### config.mk
export PLATFORM = ihp-sg13g2
export DESIGN_NAME = input_debouncer
export DESIGN_NICKNAME = d
export VERILOG_FILES = /design/src/rtl/input_debouncer.sv
export SDC_FILE = /design/constraint.sdc
export NUM_CORES = 1
export LEC_CHECK = 0
export CAP_MARGIN = 20
export CORE_AREA = 20 20 83 86
export DETAILED_ROUTE_END_ITERATION = 12
export DIE_AREA = 0 0 103 106
export DONT_BUFFER_PORTS = 1
export PLACE_DENSITY = 0.3
export SYNTH_ARGS = -nofsm -noshare
export SYNTH_HDL_FRONTEND = slang
export SYNTH_SLANG_ARGS = --single-unit
### constraint.sdc
create_clock -name clk -period 1.2 [get_ports clk]
set_input_delay 0.18 -clock clk [delete_from_list [all_inputs] [get_ports clk]]
set_output_delay 0.18 -clock clk [all_outputs]
set_load 0.05 [all_outputs]
### src/rtl/input_debouncer.sv
// Synchronises a raw asynchronous level and qualifies every change with a stability counter
// before presenting it as a clean registered level.
module input_debouncer #(
  parameter int unsigned SYNC_STAGES     = 2,
  parameter int unsigned DEBOUNCE_CYCLES = 16
) (
  input  logic clk,
  input  logic rstn,
  input  logic x_raw,
  input  logic enable,
  output logic x_clean,
  output logic busy
);

  localparam int unsigned CntW = (DEBOUNCE_CYCLES > 1) ? $clog2(DEBOUNCE_CYCLES) : 1;
  localparam logic [CntW-1:0] CntMax = CntW'(DEBOUNCE_CYCLES - 1);

  if (SYNC_STAGES < 2 || SYNC_STAGES > 4) begin : g_bad_sync_stages
    $error("input_debouncer: SYNC_STAGES must be in 2..4");
  end
  if (DEBOUNCE_CYCLES < 2) begin : g_bad_debounce_cycles
    $error("input_debouncer: DEBOUNCE_CYCLES must be at least 2");
  end

  typedef enum logic [1:0] {
    StStableLow,
    StWaitHigh,
    StStableHigh,
    StWaitLow
  } state_e;

  logic [SYNC_STAGES-1:0] sync_q;
  logic                   x_sync;
  state_e                 state_q, state_d;
  logic [CntW-1:0]        cnt_q, cnt_d;
  logic                   x_clean_q, busy_q;

  assign x_sync = sync_q[SYNC_STAGES-1];

  always_ff @(posedge clk or negedge rstn) begin
    if (!rstn) begin
      sync_q <= '0;
    end else begin
      sync_q <= {sync_q[SYNC_STAGES-2:0], x_raw};
    end
  end

  // Any disagreeing sample or loss of enable drops back to the stable state, taking
  // priority over the terminal count.
  always_comb begin
    state_d = state_q;
    cnt_d   = cnt_q;
    case (state_q)
      StStableLow: begin
        if (enable && x_sync) begin
          state_d = StWaitHigh;
          cnt_d   = '0;
        end
      end
      StWaitHigh: begin
        if (!x_sync || !enable) begin
          state_d = StStableLow;
          cnt_d   = '0;
        end else if (cnt_q == CntMax) begin
          state_d = StStableHigh;
          cnt_d   = '0;
        end else begin
          cnt_d = cnt_q + CntW'(1);
        end
      end
      StStableHigh: begin
        if (enable && !x_sync) begin
          state_d = StWaitLow;
          cnt_d   = '0;
        end
      end
      StWaitLow: begin
        if (x_sync || !enable) begin
          state_d = StStableHigh;
          cnt_d   = '0;
        end else if (cnt_q == CntMax) begin
          state_d = StStableLow;
          cnt_d   = '0;
        end else begin
          cnt_d = cnt_q + CntW'(1);
        end
      end
      default: begin
        state_d = StStableLow;
        cnt_d   = '0;
      end
    endcase
  end

  always_ff @(posedge clk or negedge rstn) begin
    if (!rstn) begin
      state_q   <= StStableLow;
      cnt_q     <= '0;
      x_clean_q <= 1'b0;
      busy_q    <= 1'b0;
    end else begin
      state_q   <= state_d;
      cnt_q     <= cnt_d;
      x_clean_q <= (state_d == StStableHigh) || (state_d == StWaitLow);
      busy_q    <= (state_d == StWaitHigh) || (state_d == StWaitLow);
    end
  end

  assign x_clean = x_clean_q;
  assign busy    = busy_q;

endmodule

Word-level counts from Yosys, hierarchy flattened
Index checks and enable logic that the tools add are counted.
{ "word_totals": {"reg_bits": 10, "input_bits": 4, "elab_cells": 38} }
{ "classes": {"n_addsub": 1, "n_eq_ne": 9, "n_mux": 13, "reduce_logical": 10} }
{ "ops": {"columns": ["operator", "count"], "rows": [
  ["2-to-1 mux 4 bit", 5],
  ["one-hot mux 4 bit (4 select lines)", 1],
  ["2-to-1 mux 2 bit", 6],
  ["== test 2 bit, second input constant", 4],
  ["one-hot mux 2 bit (4 select lines)", 1],
  ["adder 4 x 1 -> 4 bit, second input constant", 1],
  ["== test 2 x 1 -> 1 bit, second input constant", 2],
  ["== test 4 bit, second input constant", 1],
  ["logical OR 1 bit", 4],
  ["!= test 2 bit, second input constant", 2],
  ["logical AND 1 bit", 2],
  ["zero test 1 bit", 2],
  ["zero test 2 bit", 1],
  ["AND reduction 2 bit", 1]
]} }

Longest topological paths before layout
Gate-level depths: netlist of the first run.
{ "logic_depth": {"depth_word": 6, "mapped_depth": 4} }

Worst setup path before layout of the first run
OpenSTA, ideal clock, no wires.
{ "synth_timing": {"path_kind": "register -> register", "start": "reg state_q[1]", "end": "reg cnt_q[1]", "setup_ps": 127, "t_arrival_ps": 869, "t_required_ps": 1073, "path_slack_ps": 204, "stages_incl_launch_ff": 5, "path_cell_list": "dfrbpq_1 -> xor2_1 -> and2_2 -> mux2_1 -> o21ai_1"} }
{ "synth_between": {"elab_chain_len": 3, "word_cells_on_any_way": 8, "classes_between": "5 x eq/ne; 1 x mux; 2 x reduce/logical"} }
{ "synth_lines": {"columns": ["item", "line", "text"], "rows": [
  ["start, declared", "34", "state_e state_q, state_d;"],
  ["start signal, assigned", "97", "state_q <= StStableLow;"],
  ["start signal, assigned", "102", "state_q <= state_d;"],
  ["== test 2 bit or zero test 2 bit (tied branches)", "53", "case (state_q)"],
  ["!= test 2 bit (no source line)", null, null],
  ["AND reduction 2 bit (no source line)", null, null],
  ["end signal, assigned", "103", "cnt_q <= cnt_d;"],
  ["end, declared", "35", "logic [CntW-1:0] cnt_q, cnt_d;"]
]} }
Parallel ways exist; a longest one is shown, timed or not.
A chain may end at the register's enable or synchronous reset.

Worst setup path in the final report of the first run
Same ends and word-level chain as after synthesis.

==> results.cfg, run 1 <==
[run_status]
status = complete, no violations

[sta]
finalSetupViolations = 0
finalCritPeriodShare = 0.7172
hold_viol = 0
max_freq_mhz = 1162
setup_tns_ps = 0
drv_slew = 0
skew_ps = 3.720
worstMarginPinSlew_ps = 265.6
rsz0062_at_grt = no
period_minus_slack_ps = 860.7
whs_ps = 47.67
drv_fanout = 0
slew_headroom = 0.8941

[floorplan]
io_pins = 6
die_area_um2 = 10920
rows = 16
dieHeight_um = 106
core-area_um2 = 3774
start_util = 0.1721
die_w_um = 103
n_tap_cell = 0

[cells_and_area]
nFillCells = 278
n_antenna_cell = 0
synthToLayoutAreaGrowth_pct = 6.425
drive_gt1_frac = 0.1316
finalNetCount = 44
design_area_um2 = 691.3

[detailed_routing]
vias = 247
first_pass_iters = 4
post_drt_via_cell_ratio = 6.500
finalWirelength_mm = 1.068
post_drt_wl_per_cell_um = 28.11
ant_nets = 0
drt_iter0_drc = 4
drcViolationCount = 0

[min_path]
hp-class = in -> reg

[synth]
ys_seq_area_frac = 0.6034
synth_nets = 37
ys_seq_elements = 8
synth_area_per_cell_um2 = 19.68
synth_comb_area_leader = simple AND/OR/NAND/NOR gates
synth_cell_types = 14
synth_compound_area_frac = 0.05587
yosys_warnings = 1
synth.area.mux_share = 0.05866
syn_area_um2 = 649.6
syn-instance-count = 33
synth_xor_area_frac = 0.06704
yosys.area_share.simple = 0.2067

[cts]
cts_buffers = 3
cts_tree = built
postCtsSetupRepairBufs = 0
cts_resized = 0
cts.root.buffer_cell = buf_2
cts_hold_buf = 0
clock_sinks = 8
path_clk_slew_ps = 50
clockBufferDepth = 2
ctsHtreeMaxLevel = 1
clk_latency_ps = 160

[global_route]
grt_usage = 0.01724
grt_max_degree = 9
antenna_found_initial = 0
overflow = 0
grt_pass1_vias = 241
grt_pass1_wl_mm = 1.728

[power_and_ir_drop]
power_density_nw_per_um2 = 720.1
peakVddDrop_mv = 1.509
leakagePower_uw = 0.1932

[setup_path]
cp_max_fo = 5
startpoint_type = register
r2r_slack_ps = 340
critPathMaxStageDelay_ps = 200
crit_type = reg -> reg
crit_chain = xor2_1 > and2_2 > mux2_1 > o21ai_1
arrival_ps = 890
endpoint_kind = register
slowest_stage = dfrbpq_1
required_ps = 1230

[placement]
gp_congestion = 0.4911
hpwl_um = 799.5
numPortBuffers = 0
post_dp_cell_area_um2 = 664.1

[flow_run]
cap_violations = 0
[flip-flops by register name (all words and copies together) (netlist names)]
name and cells:
state_q 2, sync_q 2, cnt_q 4
[metrics by stage]
stage	cells	setup slack [ps]	utilization	power [µW]
floorplan	33	204.2	-	388.2
global placement	35	363.9	0.1760	391.9
detailed placement	35	342.7	0.1760	392.4
CTS	38	325.4	0.1832	502.9
global route	38	270.3	0.1832	520.4
finish	38	339.3	0.1832	497.8
[routing by layer]
layer / wire, µm / up-vias / track usage / share of wire
Metal1: - / 129 / - / -
Metal2: 564 / 110 / 0.04874 / 0.53
Metal3: 459 / 8 / 0.02403 / 0.43
Metal4: 45 / 0 / 0 / 0.042
Metal5: 0 / - / 0 / 0
[placed cells by master (no fill, tap or decap), drive strengths merged]
master  synthesis  routed
dfrbpq          8       8
nand2           5       5
buf             0       5
o21ai           4       4
xor2            2       2
nand3           2       2
nor2            2       2
nand3b          2       2
nand2b          2       2
mux2            2       2
and2            1       1
xnor2           1       1
inv             1       1
nand4           1       1
[layout make-up]
type                    count  area, µm²  share of cell area
flip-flops and latches      8      391.9              0.5669
multi-input cells          24      252.2              0.3648
repair buffers              2      14.52             0.02100
clock buffers               3      27.22             0.03937
inverters                   1      5.443            0.007874
[report_power, final]
part	total [µW]	switching [µW]	internal (µW)
Combinational	16.7	9.06	7.61
Clock	111	60.9	49.5
Sequential	371	4.85	366
[logic make-up (layout without fill, tap and decap cells)]
family	after synthesis	count (layout)
simple gates	15	15
xor+xnor	3	3
buf+inv	1	6
compound gates	4	4
flops	8	8
mux	2	2
[worst max-delay path: cells and delay by family (launching register included)]
family | cells | cell delay (ps)
xor+xnor | 1 | 120
compound gates | 1 | 80
mux | 1 | 170
flops | 1 | 200
simple gates | 1 | 160
[worst paths after layout]
path                                            from                    to  cells past startpoint
max in group asynchronous                       rstn  state_q[1]$_DFF_PN0_                      0
worst min-delay path                           x_raw   sync_q[0]$_DFF_PN0_                      0
worst min register to register   sync_q[0]$_DFF_PN0_   sync_q[1]$_DFF_PN0_                      0
worst max-delay path            state_q[1]$_DFF_PN0_  cnt_q[1]$_DFFE_PN0P_                      4
worst max register to register  state_q[1]$_DFF_PN0_  cnt_q[1]$_DFFE_PN0P_                      4
min in group asynchronous                       rstn  cnt_q[3]$_DFFE_PN0P_                      0
[Yosys cell counts (all sizes together)]
cell type	count	area [µm²]
nand2b	2	18.14
mux2	2	38.10
o21ai	4	36.29
xnor2	1	14.52
dfrbpq	8	391.9
nand4	1	10.89
nand2	5	36.29
xor2	2	29.03
inv	1	5.443
and2	1	10.89
nor2	2	14.52
nand3	2	18.14
nand3b	2	25.40
(Power assumes the default switching activity.)
==> inputs of run 2 (changes only) <==
clock period = 0.8 ns   (was 1.2 ns; I/O delays follow)
==> run 2 against run 1 <==
The flow now finishes with violations (negative setup slack). Count of clock-buffer cells in the layout grew 1. Worst setup slack lost 370 ps. Worst hold slack better by 9.0 ps. First-iteration DRC count increased to 3.0 times the previous value. Clock power rose by 60%. Global-route usage fell by 0.13 points. Sequential cell count unchanged. Sequential power is 49% higher. Wire length decreased by 0.47%. Critical path type unchanged. Highest routed layer unchanged.
==> results.cfg, run 2 (same netlist as run 1, synthesis figures left out) <==
[global_route]
grt_pass1_vias = 271
overflow = 0
grt_pass1_wl_mm = 1.706
grt_max_degree = 9
grt_usage = 0.01589
antenna_found_initial = 0

[power_and_ir_drop]
power_density_nw_per_um2 = 955.0
peakVddDrop_mv = 3.683
leakagePower_uw = 0.1852
power_uw = 772.8

[run_status]
status = finished, violations left
violations = negative setup slack

[cells_and_area]
final_util = 0.2144
multi_input_area_um2 = 259.5
synthToLayoutAreaGrowth_pct = 24.58
drive_gt1_frac = 0.2400
top_regs = cnt_q: 4 flops, state_q: 2 flops, sync_q: 2 flops
largest_reg_flops = 4
layout_common_cells = buf_1, dfrbpq_1, nand2_1, o21ai_1, buf_2
regArea_um2 = 397.4
final_common_cell = buf_1
finalNetCount = 55
largest-register = cnt_q
nFillCells = 279
n_antenna_cell = 0

[floorplan]
die_w_um = 103
rows = 16
n_tap_cell = 0
core-area_um2 = 3774
start_util = 0.1721
io_pins = 6
dieHeight_um = 106
die_area_um2 = 10920

[detailed_routing]
ant_nets = 0
finalWirelength_mm = 1.063
post_drt_via_cell_ratio = 5.640
post_drt_wl_per_cell_um = 21.26
first_pass_iters = 4
drt_iter0_drc = 12
drcViolationCount = 0
wl_metal4_um = 30
wl_metal3_um = 468
vias = 282
wirelength_metal2_um = 564

[cts]
path_clk_slew_ps = 60
clk_latency_ps = 150
cts.root.buffer_cell = buf_2
clock_sinks = 8
clockBufferDepth = 2
cts_tree = built
ctsHtreeMaxLevel = 1
cts_buffers = 3

[setup_path]
cp_max_fo = 4
critPathMaxStageDelay_ps = 190
crit_chain = xor2_1 > and2_2 > mux2_1 > o21ai_1
startpoint_type = register
cp_top_family = flip-flops
slowest_stage = dfrbpq_1
cp_num_buf_inv = 0
endpoint_kind = register
required_ps = 830
arrival_ps = 860
crit_type = reg -> reg

[sta]
worstMarginPinSlew_ps = 247.7
skew_ps = 7.509
finalSetupViolations = 1
period_minus_slack_ps = 827.8
max_freq_mhz = 1208
finalCritPeriodShare = 1.035
drv_fanout = 0
slew_headroom = 0.9012
fin_ws_ps = -27.80
drv_slew = 0
setup_tns_ps = -27.80
whs_ps = 56.71
rsz0062_at_grt = yes
hold_viol = 0

[min_path]
hp-class = in -> async

[placement]
gp_congestion = 0.4872
numPortBuffers = 0
hpwl_um = 819.9

[flow_run]
cap_violations = 0
[run 2: cell types whose count changed in the layout (fill, tap and decap cells not counted), sizes merged]
cell	before	now
buf	5	16
dlygate4sd3	0	1
[run 2: final cells by class]
cell class	count	share of cell area
inverters	1	0.006726
repair buffers	13	0.1390
flip-flops and latches	8	0.4910
multi-input cells	24	0.3206
clock buffers	4	0.04260
[run 2: metal layers]
layer	part of all wire	GRT usage	up-vias
Metal1	-	-	151
Metal2	0.53	0.04092	125
Metal3	0.44	0.02502	6
Metal4	0.028	0	0
Metal5	0	0	-
[run 2: where the power goes]
part / switching (µW) / total (µW) / internal (µW)
Sequential: 3.95 / 554 / 550
Clock: 89.4 / 178 / 88.1
Combinational: 19.4 / 41.1 / 21.7
[run 2: path summary, 6_finish.rpt]
path | from | end | slack (ps) | cells past startpoint
setup / recovery | sync_q[1]$_DFF_PN0_ | cnt_q[1]$_DFFE_PN0P_ | -30 | 4
hold / removal | rstn | sync_q[0]$_DFF_PN0_ | 60 | 0
setup reg to reg | sync_q[1]$_DFF_PN0_ | cnt_q[1]$_DFFE_PN0P_ | -30 | 4
hold reg to reg | sync_q[0]$_DFF_PN0_ | sync_q[1]$_DFF_PN0_ | 220 | 0
max in group asynchronous | rstn | cnt_q[3]$_DFFE_PN0P_ | 720 | 0
min in group clk | enable | state_q[0]$_DFF_PN0_ | 70 | 2
[run 2: per-stage QoR]
step	cell area (µm²)	cells	setup slack, ps
2_1_floorplan	653.2	33	-81.95
3_3_place_gp	718.5	42	1.790
3_5_place_dp	718.5	42	-29.54
4_1_cts	785.6	49	-22.52
5_1_grt	809.2	50	-83.66
6_report	809.2	50	-27.80
[run 2: repair_timing]
action | 4_1_cts | 5_1_grt
pin swaps | 2 | 3
hold buffers | 1 | 0
resized for setup | 1 | 5
endpoints found under the hold margin | 1 | 0
setup buffers | 2 | 1
setup endpoints to repair | 2 | 6
[run 2: worst register-to-register path: stages, from the launching register on]
cell and delay, ps:
dfrbpq_1 190, xor2_1 120, and2_2 150, mux2_1 170
o21ai_1 90
==> inputs of run 3 (changes only) <==
clock period = 0.9 ns   (was 0.8 ns; I/O delays follow)
==> run 3 against run 2 <==
The flow now finishes without violations. Sequential cell count did not move. Via count fell by 6.0%. Clock skew rose by 2.8 ps. Combinational power fell by 27%. Clock power fell by 11%. Worst setup slack improved by 63 ps. Worst hold slack improved by 12 ps. Fmax fell by 4.3%. Largest cell class unchanged.
==> results.cfg, run 3 (same netlist as run 1, synthesis figures left out) <==
[run_status]
status = complete, no violations

[sta]
max_freq_mhz = 1156
period_minus_slack_ps = 865.0
skew_ps = 10.33
finalSetupViolations = 0
finalCritPeriodShare = 0.9611
whs_ps = 68.65
hold_viol = 0
slew_headroom = 0.9028
drv_slew = 0
worstMarginPinSlew_ps = 243.8
rsz0062_at_grt = yes
drv_fanout = 0

[cts]
path_clk_slew_ps = 60
ctsHtreeMaxLevel = 1
cts_tree = built
clockBufferDepth = 2
cts.root.buffer_cell = buf_2
cts_buffers = 3
clock_sinks = 8
clk_latency_ps = 160

[flow_run]
cap_violations = 0

[power_and_ir_drop]
intPower_uw = 582.1
peakVddDrop_mv = 3.189
p_clk_frac = 0.232
pwr-share-comb = 0.044
p_seq_frac = 0.724
power_switching_uw = 99.59
switching_share = 0.1461
power_density_nw_per_um2 = 918.9
leakagePower_uw = 0.1883

[detailed_routing]
wirelength_metal2_um = 623
wl_metal3_um = 453
finalWirelength_mm = 1.111
post_drt_wl_per_cell_um = 25.84
drcViolationCount = 0
wl_metal4_um = 33
vias = 265
ant_nets = 0
drt_iter0_drc = 6
first_pass_iters = 4
post_drt_via_cell_ratio = 6.163

[floorplan]
start_util = 0.1721
io_pins = 6
die_w_um = 103
dieHeight_um = 106
rows = 16
n_tap_cell = 0
die_area_um2 = 10920
core-area_um2 = 3774

[cells_and_area]
drive_gt1_frac = 0.1860
regArea_um2 = 395.5
largest-register = cnt_q
multi_input_area_um2 = 252.2
nFillCells = 286
final_common_cell = dfrbpq_1
instances_no_fill = 43
layout_common_cells = dfrbpq_1, nand2_1, buf_1
finalNetCount = 48
synthToLayoutAreaGrowth_pct = 14.25
top_regs = cnt_q: 4 flops, state_q: 2 flops, sync_q: 2 flops
n_antenna_cell = 0
largest_reg_flops = 4

[setup_path]
crit_end = cnt_q[1]$_DFFE_PN0P_
required_ps = 920
crit_type = reg -> reg
cp_max_fo = 4
critical_path.startpoint = sync_q[1]$_DFF_PN0_
startpoint_type = register
arrival_ps = 890
rr_startpoint = sync_q[1]$_DFF_PN0_
rr_endpoint = cnt_q[1]$_DFFE_PN0P_
endpoint_kind = register
ff2ff_path_depth = 4
r2r_slack_ps = 30

[global_route]
antenna_found_initial = 0
grt_pass1_wl_mm = 1.670
grt_max_degree = 9
grt_usage = 0.01580
overflow = 0
grt_pass1_vias = 252

[placement]
gp_congestion = 0.4866
dp_cells = 36
hpwl_um = 848.9
numPortBuffers = 0

[min_path]
hp-class = in -> async
run 3: cell count changes in the layout (fill, tap and decap cells not counted), sizes merged:
cell,delta
buf,-7
run 3: final cells by class:
cell class                 count  share of cell area
sequential                     8              0.5330
multi-input combinational     24              0.3399
timing repair buffer           6             0.07335
clock buffer                   4             0.04645
inverter                       1            0.007335
run 3: stage by stage:
step	setup WS, ps	total power [µW]	util	setup TNS [ps]	area (µm²)
after global placement	73.70	524.2	0.1788	0	675.0
after CTS	2.204	683.2	0.1923	0	725.8
final	34.97	681.9	0.1966	0	742.1
after detailed placement	30.93	525.1	0.1788	0	675.0
after global routing	-4.965	702.9	0.1966	-4.965	742.1
after floorplan	4.989	517.8	-	0	651.4
run 3: critical path, cell delays in order (launching register included):
cell and delay, ps:
dfrbpq_2 190, xor2_1 120, and2_2 150, mux2_1 170, o21ai_1 120
run 3: worst min-delay path by stage:
stage                                     end  cells past startpoint
after floorplan           sync_q[0]$_DFF_PN0_                      0
after global placement    sync_q[0]$_DFF_PN0_                      0
after detailed placement  sync_q[0]$_DFF_PN0_                      0
after CTS                 sync_q[0]$_DFF_PN0_                      0
after global routing      sync_q[0]$_DFF_PN0_                      0
final                     sync_q[0]$_DFF_PN0_                      0
run 3: metal layers:
layer / GRT usage / share of wire / vias up
Metal5: 0 / 0 / -
Metal4: 0 / 0.030 / 0
Metal3: 0.02337 / 0.41 / 8
Metal2: 0.04276 / 0.56 / 119
Metal1: - / - / 138
run 3: power by group through the flow:
stage                     clock (µW)  combinational, µW  sequential (µW)
after floorplan                    0               14.2              504
after global routing             176               32.8              494
after CTS                        163               28.2              492
after global placement             0               25.1              499
after detailed placement           0               25.6              499
final                            158               30.1              494
run 3: repair_timing:
action	in CTS	in global routing
endpoints found under the hold margin	1	0
setup endpoints to repair	0	1
setup buffers	0	2
hold buffers	1	0
gates resized for setup	0	1
